### src/rtl/ice_uart_tx_arbiter_pkg.sv
// Shared definitions for the ICE UART transmit arbiter: FSM state encoding,
// requester-count bounds and the index-width helper used by the picker.
package ice_uart_tx_arbiter_pkg;

    localparam int unsigned ICE_ARB_MIN_REQ = 2;
    localparam int unsigned ICE_ARB_MAX_REQ = 8;

    typedef enum logic [1:0] {
        IDLE       = 2'd0,
        LOAD       = 2'd1,
        WAIT_START = 2'd2,
        WAIT_DONE  = 2'd3
    } arb_state_e;

    function automatic int unsigned idx_width(input int unsigned n);
        return (n > 1) ? $clog2(n) : 1;
    endfunction

endpackage

### src/rtl/ice_rr_pick.sv
// Combinational round-robin picker: returns the first active request after
// position ptr (wrapping), as a one-hot vector and a binary index.
module ice_rr_pick
    import ice_uart_tx_arbiter_pkg::*;
#(
    parameter int unsigned N  = 4,
    parameter int unsigned IW = idx_width(N)
) (
    input  logic [N-1:0]  req,
    input  logic [IW-1:0] ptr,
    output logic [N-1:0]  onehot,
    output logic [IW-1:0] idx
);

    always_comb begin
        int unsigned pos;
        logic        found;
        onehot = '0;
        idx    = '0;
        found  = 1'b0;
        pos    = 0;
        // Search ptr+1 .. ptr+N so the previous owner has lowest priority.
        for (int unsigned k = 1; k <= N; k++) begin
            pos = (32'(ptr) + k) % N;
            if (!found && req[pos]) begin
                found       = 1'b1;
                onehot[pos] = 1'b1;
                idx         = IW'(pos);
            end
        end
    end

endmodule

### src/rtl/ice_uart_tx_arbiter.sv
// Packet-atomic round-robin arbiter sharing the host UART transmitter.
// Define ICE_TX_ARB_TIMEOUT_EN to enable the mid-packet stall timeout.
module ice_uart_tx_arbiter
    import ice_uart_tx_arbiter_pkg::*;
#(
    parameter int unsigned NUM_REQ      = 4,
    parameter int unsigned HOLD_TIMEOUT = 65535
) (
    input  logic                 clk,
    input  logic                 reset,
    input  logic [NUM_REQ-1:0]   req_valid,
    input  logic [8*NUM_REQ-1:0] req_data,
    input  logic [NUM_REQ-1:0]   req_last,
    output logic [NUM_REQ-1:0]   req_ready,
    output logic [7:0]           tx_data,
    output logic                 tx_latch,
    input  logic                 tx_empty,
    output logic [NUM_REQ-1:0]   grant,
    output logic                 busy,
    output logic                 timeout_err
);

    localparam int unsigned IW = idx_width(NUM_REQ);

    if (NUM_REQ < ICE_ARB_MIN_REQ || NUM_REQ > ICE_ARB_MAX_REQ) begin : g_bad_num_req
        $error("ice_uart_tx_arbiter: NUM_REQ out of range");
    end
    if (HOLD_TIMEOUT < 1) begin : g_bad_hold_timeout
        $error("ice_uart_tx_arbiter: HOLD_TIMEOUT must be at least 1");
    end

    arb_state_e           state_q, state_d;
    logic [IW-1:0]        ptr_q, ptr_d;
    logic [IW-1:0]        gidx_q, gidx_d;
    logic                 last_q, last_d;
    logic [NUM_REQ-1:0]   grant_d;
    logic                 busy_d;
    logic [7:0]           tx_data_d;
    logic                 tx_latch_d;
    logic [NUM_REQ-1:0]   req_ready_d;
    logic [NUM_REQ-1:0]   pick_onehot;
    logic [IW-1:0]        pick_idx;

`ifdef ICE_TX_ARB_TIMEOUT_EN
    localparam int unsigned CW = $clog2(HOLD_TIMEOUT + 1);
    logic [CW-1:0] stall_q, stall_d;
    logic          timeout_d;
`else
    assign timeout_err = 1'b0;
`endif

    ice_rr_pick #(
        .N  (NUM_REQ),
        .IW (IW)
    ) u_pick (
        .req    (req_valid),
        .ptr    (ptr_q),
        .onehot (pick_onehot),
        .idx    (pick_idx)
    );

    always_ff @(posedge clk or negedge reset) begin
        if (!reset) begin
            state_q   <= IDLE;
            ptr_q     <= IW'(NUM_REQ - 1);
            gidx_q    <= '0;
            last_q    <= 1'b0;
            grant     <= '0;
            busy      <= 1'b0;
            tx_data   <= '0;
            tx_latch  <= 1'b0;
            req_ready <= '0;
`ifdef ICE_TX_ARB_TIMEOUT_EN
            stall_q     <= '0;
            timeout_err <= 1'b0;
`endif
        end else begin
            state_q   <= state_d;
            ptr_q     <= ptr_d;
            gidx_q    <= gidx_d;
            last_q    <= last_d;
            grant     <= grant_d;
            busy      <= busy_d;
            tx_data   <= tx_data_d;
            tx_latch  <= tx_latch_d;
            req_ready <= req_ready_d;
`ifdef ICE_TX_ARB_TIMEOUT_EN
            stall_q     <= stall_d;
            timeout_err <= timeout_d;
`endif
        end
    end

    always_comb begin
        state_d     = state_q;
        ptr_d       = ptr_q;
        gidx_d      = gidx_q;
        last_d      = last_q;
        grant_d     = grant;
        busy_d      = busy;
        tx_data_d   = tx_data;
        tx_latch_d  = 1'b0;
        req_ready_d = '0;
`ifdef ICE_TX_ARB_TIMEOUT_EN
        stall_d   = stall_q;
        timeout_d = 1'b0;
`endif
        case (state_q)
            IDLE: begin
                if (|req_valid && tx_empty) begin
                    grant_d = pick_onehot;
                    gidx_d  = pick_idx;
                    busy_d  = 1'b1;
                    state_d = LOAD;
`ifdef ICE_TX_ARB_TIMEOUT_EN
                    stall_d = '0;
`endif
                end
            end
            LOAD: begin
                if (req_valid[gidx_q]) begin
                    tx_data_d   = req_data[{gidx_q, 3'b000} +: 8];
                    tx_latch_d  = 1'b1;
                    req_ready_d = grant;
                    last_d      = req_last[gidx_q];
                    state_d     = WAIT_START;
                end
`ifdef ICE_TX_ARB_TIMEOUT_EN
                // The cycle that would bring the count to HOLD_TIMEOUT revokes instead.
                else if (stall_q == CW'(HOLD_TIMEOUT - 1)) begin
                    timeout_d = 1'b1;
                    grant_d   = '0;
                    busy_d    = 1'b0;
                    ptr_d     = gidx_q;
                    state_d   = IDLE;
                end else begin
                    stall_d = stall_q + 1'b1;
                end
`endif
            end
            WAIT_START: begin
                if (!tx_empty) state_d = WAIT_DONE;
            end
            WAIT_DONE: begin
                if (tx_empty) begin
                    if (last_q) begin
                        grant_d = '0;
                        busy_d  = 1'b0;
                        ptr_d   = gidx_q;
                        state_d = IDLE;
                    end else begin
                        state_d = LOAD;
`ifdef ICE_TX_ARB_TIMEOUT_EN
                        stall_d = '0;
`endif
                    end
                end
            end
            default: state_d = IDLE;
        endcase
    end

endmodule

### config.mk
export PLATFORM = ihp-sg13g2
export DESIGN_NAME = ice_uart_tx_arbiter
export DESIGN_NICKNAME = d
export VERILOG_FILES = /design/src/rtl/ice_uart_tx_arbiter_pkg.sv /design/src/rtl/ice_rr_pick.sv /design/src/rtl/ice_uart_tx_arbiter.sv
export SDC_FILE = /design/constraint.sdc
export NUM_CORES = 1
export LEC_CHECK = 0
export ABC_CLOCK_PERIOD_IN_PS = 2220
export BUFFER_PORTS_ARGS = -buffer_cell sg13g2_buf_2
export CAP_MARGIN = 20
export CORE_UTILIZATION = 53
export DETAILED_ROUTE_END_ITERATION = 10
export PLACE_DENSITY = 0.95
export SYNTH_ARGS = -nofsm -noshare
export SYNTH_HDL_FRONTEND = slang
export SYNTH_SLANG_ARGS = --single-unit
### constraint.sdc
create_clock -name clk -period 2.22 [get_ports clk]
set_input_delay 0.444 -clock clk [delete_from_list [all_inputs] [get_ports clk]]
set_output_delay 0.444 -clock clk [all_outputs]
set_load 0.01 [all_outputs]
# Yosys cells after proc, flatten, opt, wreduce, memory -nomap -nowiden
# Cells that the tools add are included.
# word_totals
register_bits	25
inputBits	43
word_cells	102
# op_classes
n_bitwise	3
reduce_logical	19
eq_ne	8
n_mux	49
order_cmp	9
shifts	1
add_sub_neg	4
# ops
operator	count
4-bit 2-to-1 mux	9
32-bit by 6-bit indexed part select with 8-bit output	1
1-bit 2-to-1 mux	19
2-bit 2-to-1 mux	8
2-bit by 3-bit < comparator with 1-bit output, second input constant	5
1-bit binary-select mux with 2-bit select	6
4-bit bitwise OR	3
2-bit inequality test, second input constant	5
1-bit demux with 2-bit select	4
2-bit by 1-bit >= comparator with 1-bit output, second input constant	4
1-bit logical AND	8
2-bit one-hot mux with 4 select lines	1
4-bit one-hot mux with 2 select lines	1
4-bit AND reduction	2
2-bit by 1-bit adder with 2-bit output, second input constant	2
2-bit adder, second input constant	2
2-bit == test, second input constant	2
2-bit AND reduction	2
4-bit OR reduction	1
1-bit logical NOT	3
3-bit AND reduction	1
2-bit by 1-bit == test with 1-bit output, second input constant	1
2-bit logical NOT	1
1-bit one-hot mux with 2 select lines	1
2-bit nonzero test	1

# Depth between registers and ports, before layout
# Gate-level depths: netlist of run 1.
# logic_depth
depth_word	15
ltp_mapped	6
mapped_depth_nobuf	4

# Cells and area by module
# Synthesis of run 1 repeated with hierarchy kept, for this count alone.
# hier_totals
cells_unflattened	132
hier_area_um2	2574.6
# by_module_without_submodules
module	instances	cells_each	area_each_um2
ice_uart_tx_arbiter	1	95	2244.4
ice_rr_pick	1	37	330.2

# Worst setup path after synthesis of run 1
# OpenSTA, ideal clock, no wires.
# synth_timing
path_type	input -> register
start	input port req_valid[3]
end	register tx_data[3]
arrival_time_ps	1091
required_time_ps	2098
setup_time_ps	122
path_slack_ps	1007
path_stages	6
cell_sequence	buf_4 mux4_1 and2_1 buf_8 buf_16 mux2_1
# synth_via
elab_chain_len	3
# synth_rtl
element	line	rtl
start, declared	ice_uart_tx_arbiter.sv:11	input logic [NUM_REQ-1:0] req_valid,
1-bit binary-select mux with 2-bit select	ice_uart_tx_arbiter.sv:121	if (req_valid[gidx_q]) begin
1-bit 2-to-1 mux (not written as such)	ice_uart_tx_arbiter.sv:121	
2-bit AND reduction (no line)	--	
end signal, assigned	ice_uart_tx_arbiter.sv:84	tx_data <= tx_data_d;
end, declared	ice_uart_tx_arbiter.sv:15	output logic [7:0] tx_data,
# Every way passes these cells. The select of a mux whose other input is x is not followed.
# A chain may end at the register's enable or synchronous reset.

# Worst setup path in the final report of run 1
# layout_timing
start	input port req_valid[1]
end	register tx_data[1]
# The elaborated chain is that of the path after synthesis.

==> results of run 1 <==
-- cells by family after synthesis --
family | share of synthesized area
buffers and inverters | 0.0739
muxes | 0.234
AOI/OAI and AO/OA | 0.0980
other | 0.00284
DFF | 0.479
and+or+nand+nor | 0.112
-- worst max-delay path: stages --
cell and delay [ns]:
buf_2 0.08, buf_1 0.16, mux4_1 0.21, and2_1 0.17
buf_1 0.20, mux2_1 0.19
-- flip-flops by register name, indices dropped and copies added, names as in the netlist --
name and count:
tx_data 8, grant 4, req_ready 4, gidx_q 2, ptr_q 2, state_q 2
busy 1, last_q 1, tx_latch 1
-- through the flow --
step | power, W | cell area (µm²)
global route | 0.00187 | 3090
detailed placement | 0.00165 | 3030
CTS | 0.00178 | 3090
finish | 0.00178 | 3090
global placement | 0.00161 | 3030
floorplan | 0.00149 | 2550
-- area by class of cell --
cell class	instances	area (µm²)
timing repair buffer	73	639
clock buffer	5	45.4
sequential	25	1220
fill	207	1350
multi-input combinational	79	1130
tie	1	7.26
clock inverter	3	16.3
inverter	4	21.8
-- routing by layer --
layer	share of wire	vias to the layer above
Metal4	0.034	0
Metal3	0.38	42
Metal2	0.58	534
Metal1	-	602
Metal5	0	-
-- where the power goes --
group	switching (W)	internal, W	total, W
Combinational	0.000267	0.000405	0.000672
Sequential	0.000107	0.000860	0.000967
Clock	0.0000906	0.0000493	0.000140
Total	0.000464	0.00131	0.00178
-- cells in the final DEF (no fill, tap or decap), types with 3 or more instances in the layout --
cell | synthesis | routed
mux4_1 | 10 | 10
nand2_1 | 12 | 12
a21o_1 | 3 | 3
a22oi_1 | 4 | 4
buf_2 | 1 | 65
mux2_1 | 12 | 12
inv_1 | 4 | 7
o21ai_1 | 15 | 15
and2_1 | 6 | 6
buf_1 | 5 | 13
nand2b_1 | 3 | 3
dfrbpq_1 | 25 | 25
-- worst max path at each step --
stage / slack [ns] / endpoint
finish: 0.85 / tx_data[1]$_DFFE_PN0P_
detailed placement: 0.64 / tx_data[6]$_DFFE_PN0P_
CTS: 0.87 / tx_data[1]$_DFFE_PN0P_
global placement: 0.74 / tx_data[0]$_DFFE_PN0P_
floorplan: 1.01 / tx_data[3]$_DFFE_PN0P_
global route: 0.78 / tx_data[1]$_DFFE_PN0P_
==> impl_results.md, run 1 <==
- Most instantiated cells after synthesis: dfrbpq_1 (25), o21ai_1 (15), mux2_1 (12), nand2_1 (12), mux4_1 (10)
- Peak supply drop: roughly 2.4 mV
- Fin nets: between 200 and 250
- First-pass GRT wire length: around 8700 µm
- CP arrival: 1.46 ns
- Clock Skew: between 0.01 and 0.015 ns
- GR peak layer: Metal2
- Tmin final: between 1 and 1.5 ns
- GRT Resource Usage Total: 0.0736
- Least-Margin Pin Slew: between 0.2 and 0.3 ns
- Die area: approximately 0.011 mm²
- Synth area leaders: dfrbpq_1 (48%), mux4_1 (15%), mux2_1 (8.5%)
- Reg2reg path depth: 4
- IO Pins: 62
- Wire length on Metal4: between 150 and 200 µm
- Number of global-route vias before repair: around 1.2k
- # Taps: 0
- Global-route track usage on Metal2: 0.213
- Min-delay src: grant[3]$_DFFE_PN0P_
- Width of the die: 104 µm
- Htree depth: 2
- Placed cell count: 182
- Via count: around 1.2k
- Reg2reg end: tx_data[1]$_DFFE_PN0P_
- Clock insertion delay at the later pin of the skew report: 0.20 ns
- Setup crit start kind: primary input
- Outcome: complete, no violations
- Critical path launch point: req_valid[1]
- Largest fanout on the critical path: 8
- Post-route DRC: 0
- Routability congestion estimate: 0.485
- CTS Buffer Depth: 2
- Reg-to-Reg Start: gidx_q[0]$_DFFE_PN0P_
- Pins over their fanout limit: 0
- Largest net degree at the start of global routing: 9
- Final ANT Viol Nets: 0
- Cts hold-fix bufs: 0
- Synth Net Count: roughly 160
- Pre-CTS setup slack: ~0.64 ns
- Yosys cell types: 25
- Port bufs: 60
- Die Y: 104 µm
- ANT cells: 0
- WL Metal3: 2120 µm
- Metal4 usage: 0.00179
- Power per cell area: roughly 580 mW/mm²
- Ys Warns: 1
- Top FF cell, synth: dfrbpq_1
- Final hold slack: around 0.30 ns
- Initial DRC Count: 111
- Max-cap violations: 0
- Post-Syn Area per Cell: between 20 and 25 µm²
- Syn Std Cell Area: 0.00255 mm²
- CTS tree: done
- Sequential share of the synthesized area: 0.479
- P_leak: between 100 and 150 nW
- Post-layout util: 0.695
- Row count: 17
- Flop-to-flop setup slack: about 0.94 ns
- Synth Register Bits: 25
- CTS resizes: 0
- Worst EP required: approximately 2.3 ns
- GRT Metal3 Usage: 0.0948
- Layout area overhead: 20.9%
- Pins Over Slew Limit: 0
- Final period util: 0.616
- Most common cell in the netlist: dfrbpq_1
- Worst Hold Endpoint: req_ready[3]$_DFF_PN0_
- Initial Util: 0.575
- RSZ-0062 raised after global routing: no
- Min-delay worst type: reg -> reg
- Core area: 0.00444 mm²
- Yosys top cell by area: dfrbpq_1
- Routed len/inst: about 29 µm
- Post-Synthesis Cells: 120
- Clock Sinks: 25
- Fraction of layout cells with a size suffix above 1: 0.347
- GRT Residual Overflow: 0
- CP endpoint kind: flip-flop
- Clock transition at path regs: about 0.070 ns
- Critical path class: in -> reg
- DRT Pass-1 Iters: 4
- # setup viols final: 0
- Final Hold Fails: 0
- CTS buffer count: 5
- Setup Fix Bufs, Post-CTS: 0
- Clk Tree Root Cell: buf_2
- Layout Cells excl Fill: 190
- DPL Wire Length: about 4700 µm
- Fmax: about 730 MHz
- Slew HR: 0.887
- Fin Setup TNS: 0 ns
- Worst setup margin: ~0.85 ns
- Metal2 Wirelength: roughly 3200 µm
- Routed vias/inst: just over 6
- Min-Delay Path Depth: 1
- Antenna violations before repair: 0
- Area fraction of the dominant cell type after synthesis: 0.479
- Total Wirelength: around 5500 µm
(Power assumes the default switching activity.)
==> run 2: changes to the inputs <==
--- a/config.mk
+++ b/config.mk
@@ -5,12 +5,12 @@
 export SDC_FILE = /design/constraint.sdc
 export NUM_CORES = 1
 export LEC_CHECK = 0
-export ABC_CLOCK_PERIOD_IN_PS = 2220
+export ABC_CLOCK_PERIOD_IN_PS = 1390
 export BUFFER_PORTS_ARGS = -buffer_cell sg13g2_buf_2
 export CAP_MARGIN = 20
-export CORE_UTILIZATION = 53
+export CORE_UTILIZATION = 50
 export DETAILED_ROUTE_END_ITERATION = 10
-export PLACE_DENSITY = 0.95
+export PLACE_DENSITY = 0.92
 export SYNTH_ARGS = -nofsm -noshare
 export SYNTH_HDL_FRONTEND = slang
 export SYNTH_SLANG_ARGS = --single-unit
==> constraint.sdc (replaced) <==
create_clock -name clk -period 1.39 [get_ports clk]
set_input_delay 0.278 -clock clk [delete_from_list [all_inputs] [get_ports clk]]
set_output_delay 0.278 -clock clk [all_outputs]
set_load 0.01 [all_outputs]
==> impl_results.md, run 2 (synthesis gave the netlist of run 1 again) <==
- Die Y: 106 µm
- Layout area overhead: 22.3%
- Cell Int Power: around 0.0022 W
- Fin nets: 232
- DPL Wire Length: roughly 4700 µm
- Initial DRC Count: approximately 90
- Peak supply drop: 7.24 mV
- Flop pwr share: 0.520
- Worst Hold Endpoint: grant[3]$_DFFE_PN0P_
- CP arrival: about 1.3 ns
- Commonest non-fill, non-tap cell in the layout: buf_2
- Row count: 18
- Flop-to-flop setup slack: between 0.15 and 0.2 ns
- RSZ-0062 raised after global routing: no
- Tmin final: ~1.2 ns
- Total Wirelength: ~5600 µm
- Pins Over Slew Limit: 0
- GRT Residual Overflow: 0
- Delay-heaviest family, CP: buffers and inverters
- CTS tree: done
- Routed vias/inst: between 6 and 7
- Clock transition at path regs: around 0.050 ns
- ANT cells: 0
- Clock insertion delay at the later pin of the skew report: about 0.19 ns
- CTS resizes: 0
- Cts hold-fix bufs: 0
- Reg2reg path depth: 4
- Via count: 1196
- Clock share of power: 0.100
- Setup Fix Bufs, Post-CTS: 0
- CP endpoint kind: flip-flop
- Routability congestion estimate: slightly below 0.5
- CTS buffer count: 5
- Routed len/inst: just under 30 µm
- Outcome: complete, no violations
- Final period util: 0.862
- Antenna violations before repair: 0
- Sw Pwr: between 0.0007 and 0.0008 W
- Least-Margin Pin Slew: roughly 0.30 ns
- # setup viols final: 0
- P_leak: 131 nW
- Largest fanout on the critical path: 8
- Reg-to-Reg Start: gidx_q[0]$_DFFE_PN0P_
- IO Pins: 62
- Fraction of layout cells with a size suffix above 1: 0.358
- First-pass GRT wire length: around 8600 µm
- Number of flip-flops in the largest register: 8
- Setup crit start kind: flip-flop
- # Taps: 0
- Clock Sinks: 25
- Pins over their fanout limit: 0
- Commonest non-fill, non-tap cells in the layout: buf_2 (61), dfrbpq_1 (25), o21ai_1 (15), mux2_1 (12), nand2_1 (12)
- Fmax: approximately 830 MHz
- Power per cell area: between 900 and 1000 mW/mm²
- Htree depth: 2
- Core area: 0.00483 mm²
- GRT Resource Usage Total: 0.0716
- Worst EP required: 1.46 ns
- CTS Buffer Depth: 2
- Switching part of the total: 0.256
- Final hold slack: ~0.28 ns
- Worst path max stage delay: 0.28 ns
- Port bufs: 60
- Reg2reg end: tx_data[7]$_DFFE_PN0P_
- Width of the die: ~110 µm
- Final Hold Fails: 0
- Critical path, cell by cell: buf_2, buf_1, mux4_1, mux2_1
- Min-delay src: req_valid[3]
- DRT Pass-1 Iters: 4
- Fin Setup TNS: 0 ns
- Max stage delay cell, worst path: mux4_1
- Final ANT Viol Nets: 0
- Largest net degree at the start of global routing: 9
- Die area: 0.0113 mm²
- Top flop regs: tx_data (8), grant (4), req_ready (4)
- Critical path class: reg -> reg
- Largest Register: tx_data
- Fillcell total: roughly 230
- Min-Delay Path Depth: 3
- Initial Util: 0.529
- Post-route DRC: 0
- Clk Tree Root Cell: buf_4
- Max-cap violations: 0
- Slew HR: 0.880
- Gate power share: 0.380
- Buf/Inv on CP: 2
- Clock Skew: 0.00325 ns
- Number of global-route vias before repair: ~1.2k
- Min-delay worst type: in -> reg
## run 2: changes by cell type in the layout (fill, tap and decap cells not counted)
cell	before	now
buf_2	65	61
buf_4	0	6
buf_1	13	11
## run 2: power groups by stage
| stage | combinational (W) | sequential [W] | clock [W] |
|---|---|---|---|
| after floorplan | 0.000851 | 0.00152 | 0 |
| after global routing | 0.00120 | 0.00155 | 0.000329 |
| final | 0.00111 | 0.00152 | 0.000293 |
| after CTS | 0.00111 | 0.00152 | 0.000303 |
| after detailed placement | 0.00111 | 0.00154 | 0 |
| after global placement | 0.00106 | 0.00152 | 0 |
## run 2: area by class of cell
type	instances	area, µm²	area share
tie	1	7.26	0.00232
clock buffer	5	72.6	0.0232
sequential	25	1220	0.392
clock inverter	3	16.3	0.00523
timing repair buffer	73	648	0.207
multi-input combinational	79	1130	0.363
inverter	4	21.8	0.00697
## run 2: through the flow
stage / std cells / cell area, µm² / setup slack (ns) / util / total power [W]
CTS: 190 / 3120 / 0.192 / 0.646 / 0.00294
floorplan: 120 / 2550 / 0.343 / - / 0.00237
detailed placement: 182 / 3040 / 0.142 / 0.628 / 0.00264
global route: 190 / 3120 / 0.140 / 0.646 / 0.00308
global placement: 182 / 3040 / 0.210 / 0.628 / 0.00259
finish: 190 / 3120 / 0.192 / 0.646 / 0.00293
## run 2: worst max-delay path by stage
| stage | start | slack (ns) | endpoint | cells after the start |
|---|---|---|---|---|
| after floorplan | req_valid[3] | 0.34 | tx_data[3]$_DFFE_PN0P_ | 6 |
| after global placement | req_valid[2] | 0.21 | tx_data[7]$_DFFE_PN0P_ | 5 |
| after detailed placement | req_valid[2] | 0.14 | tx_data[7]$_DFFE_PN0P_ | 5 |
| after CTS | gidx_q[0]$_DFFE_PN0P_ | 0.19 | tx_data[7]$_DFFE_PN0P_ | 4 |
| after global routing | gidx_q[0]$_DFFE_PN0P_ | 0.14 | tx_data[7]$_DFFE_PN0P_ | 4 |
| final | gidx_q[0]$_DFFE_PN0P_ | 0.19 | tx_data[7]$_DFFE_PN0P_ | 4 |
## run 2: tightest hold or removal path: stages
cell,delay [ns]
buf_2,0.07
nand2_1,0.04
o21ai_1,0.05
## run 2: layer usage
layer | wire length, µm | vias up | global-route usage
Metal5 | 0 | - | 0
Metal4 | 143 | 0 | 0.00174
Metal3 | 2410 | 32 | 0.102
Metal2 | 3090 | 562 | 0.195
Metal1 | - | 602 | -
==> run 3: changes to the inputs <==
--- a/config.mk
+++ b/config.mk
@@ -5,7 +5,7 @@
 export SDC_FILE = /design/constraint.sdc
 export NUM_CORES = 1
 export LEC_CHECK = 0
-export ABC_CLOCK_PERIOD_IN_PS = 1390
+export ABC_CLOCK_PERIOD_IN_PS = 1200
 export BUFFER_PORTS_ARGS = -buffer_cell sg13g2_buf_2
 export CAP_MARGIN = 20
 export CORE_UTILIZATION = 50
==> constraint.sdc (replaced) <==
create_clock -name clk -period 1.2 [get_ports clk]
set_input_delay 0.24 -clock clk [delete_from_list [all_inputs] [get_ports clk]]
set_output_delay 0.24 -clock clk [all_outputs]
set_load 0.01 [all_outputs]
==> impl_results.md, run 3 (synthesis gave the netlist of run 1 again) <==
- Outcome: complete, no violations
- Clock insertion delay at the later pin of the skew report: roughly 0.19 ns
- Largest fanout on the critical path: 7
- P_leak: ~130 nW
- Largest Register: tx_data
- Core area: about 0.0048 mm²
- GRT Residual Overflow: 0
- Die area: 0.0113 mm²
- Peak supply drop: 8.32 mV
- Fin Setup TNS: 0 ns
- # Taps: 0
- Flop-to-flop setup slack: 0.15 ns
- Max stage delay cell, worst path: mux4_1
- Fmax: about 950 MHz
- Least-Margin Pin Slew: roughly 0.28 ns
- Worst EP required: about 1.3 ns
- Fin nets: 233
- Row count: 18
- Clock Skew: approximately 0.0053 ns
- Fillcell total: roughly 220
- Worst Hold Endpoint: grant[3]$_DFFE_PN0P_
- DRT Pass-1 Iters: 4
- Total Wirelength: between 5000 and 6000 µm
- GRT Resource Usage Total: 0.0739
- Cts hold-fix bufs: 0
- DPL Wire Length: roughly 4800 µm
- Top flop regs: tx_data (8), grant (4), req_ready (4)
- Port bufs: 60
- Multi-input logic area: around 0.0011 mm²
- Max-cap violations: 0
- Htree depth: 2
- # setup viols final: 0
- Routed vias/inst: around 6.3
- RSZ-0062 raised after global routing: no
- CP arrival: 1.13 ns
- Flip-flop and latch area: roughly 0.0012 mm²
- Clock Sinks: 25
- Width of the die: roughly 110 µm
- Largest net degree at the start of global routing: 9
- Initial Util: 0.529
- Initial DRC Count: 139
- Setup crit start kind: flip-flop
- Min-delay worst type: in -> reg
- Pins over their fanout limit: 0
- Layout area overhead: 22.9%
- CP endpoint kind: flip-flop
- Number of global-route vias before repair: roughly 1.2k
- ANT cells: 0
- Pins Over Slew Limit: 0
- Die Y: around 110 µm
- Reg2reg path depth: 3
- Slew HR: 0.887
- Setup Fix Bufs, Post-CTS: 0
- Reg2reg end: tx_data[1]$_DFFE_PN0P_
- Commonest non-fill, non-tap cell in the layout: buf_2
- Routed len/inst: approximately 30 µm
- Final period util: 0.877
- Worst path max stage delay: 0.31 ns
- Fraction of layout cells with a size suffix above 1: 0.356
- Number of flip-flops in the largest register: 8
- Critical path class: reg -> reg
- CTS tree: done
- Buf/Inv on CP: 1
- CTS buffer count: 5
- Post-route DRC: 0
- Via count: approximately 1.2k
- Antenna violations before repair: 0
- Reg-to-Reg Start: gidx_q[0]$_DFFE_PN0P_
- Min-Delay Path Depth: 3
- Critical path, cell by cell: buf_1, mux4_1, mux2_1
- Final ANT Viol Nets: 0
- Post-layout util: 0.650
- Tmin final: roughly 1.1 ns
- Delay-heaviest family, CP: multiplexers
- First-pass GRT wire length: approximately 8900 µm
- IO Pins: 62
- Commonest non-fill, non-tap cells in the layout: buf_2 (61), dfrbpq_1 (25), o21ai_1 (15)
- Min-delay src: req_valid[3]
- Power per cell area: 1090 mW/mm²
- Clk Tree Root Cell: buf_4
- Routability congestion estimate: 0.472
- CTS Buffer Depth: 2
- Final Hold Fails: 0
- Clock transition at path regs: 0.05 ns
- CTS resizes: 0
run 3: area by class of cell:
cell class / count / share of cell area
clock inverter: 3 / 0.00520
timing repair buffer: 74 / 0.211
multi-input combinational: 79 / 0.361
clock buffer: 5 / 0.0231
tie: 1 / 0.00231
sequential: 25 / 0.390
inverter: 4 / 0.00693
run 3: layer usage:
metal / GRT usage / routed length, µm / vias up / share of wire
Metal4: 0.00130 / 248 / 0 / 0.043
Metal3: 0.0972 / 2330 / 49 / 0.40
Metal1: - / - / 600 / -
Metal2: 0.212 / 3180 / 550 / 0.55
Metal5: 0 / 0 / - / 0
run 3: worst max-delay path by stage:
stage / start / to / depth (start not counted)
floorplan: req_valid[3] / tx_data[3]$_DFFE_PN0P_ / 6
global placement: req_valid[2] / tx_data[7]$_DFFE_PN0P_ / 5
detailed placement: req_valid[2] / tx_data[4]$_DFFE_PN0P_ / 5
CTS: gidx_q[0]$_DFFE_PN0P_ / tx_data[1]$_DFFE_PN0P_ / 3
global route: gidx_q[0]$_DFFE_PN0P_ / tx_data[1]$_DFFE_PN0P_ / 3
finish: gidx_q[0]$_DFFE_PN0P_ / tx_data[1]$_DFFE_PN0P_ / 3
run 3: where the power goes:
part	switching [W]	internal (W)	total, W
Sequential	0.000176	0.00160	0.00178
Clock	0.000176	0.000161	0.000338
Combinational	0.000536	0.000776	0.00131
run 3: tightest hold or removal path, cell delays in order:
cell and delay [ns]:
buf_2 0.07, nand2_1 0.04, o21ai_1 0.05
run 3: through the flow:
step / hold WS, ns / setup WS [ns] / cell area (µm²) / instances / power [W]
global placement: 0.278 / 0.135 / 3050 / 183 / 0.00302
detailed placement: 0.279 / 0.107 / 3050 / 183 / 0.00309
finish: 0.251 / 0.147 / 3140 / 191 / 0.00342
floorplan: 0.291 / 0.191 / 2550 / 120 / 0.00275
CTS: 0.241 / 0.141 / 3140 / 191 / 0.00344
global route: 0.257 / 0.0718 / 3140 / 191 / 0.00361
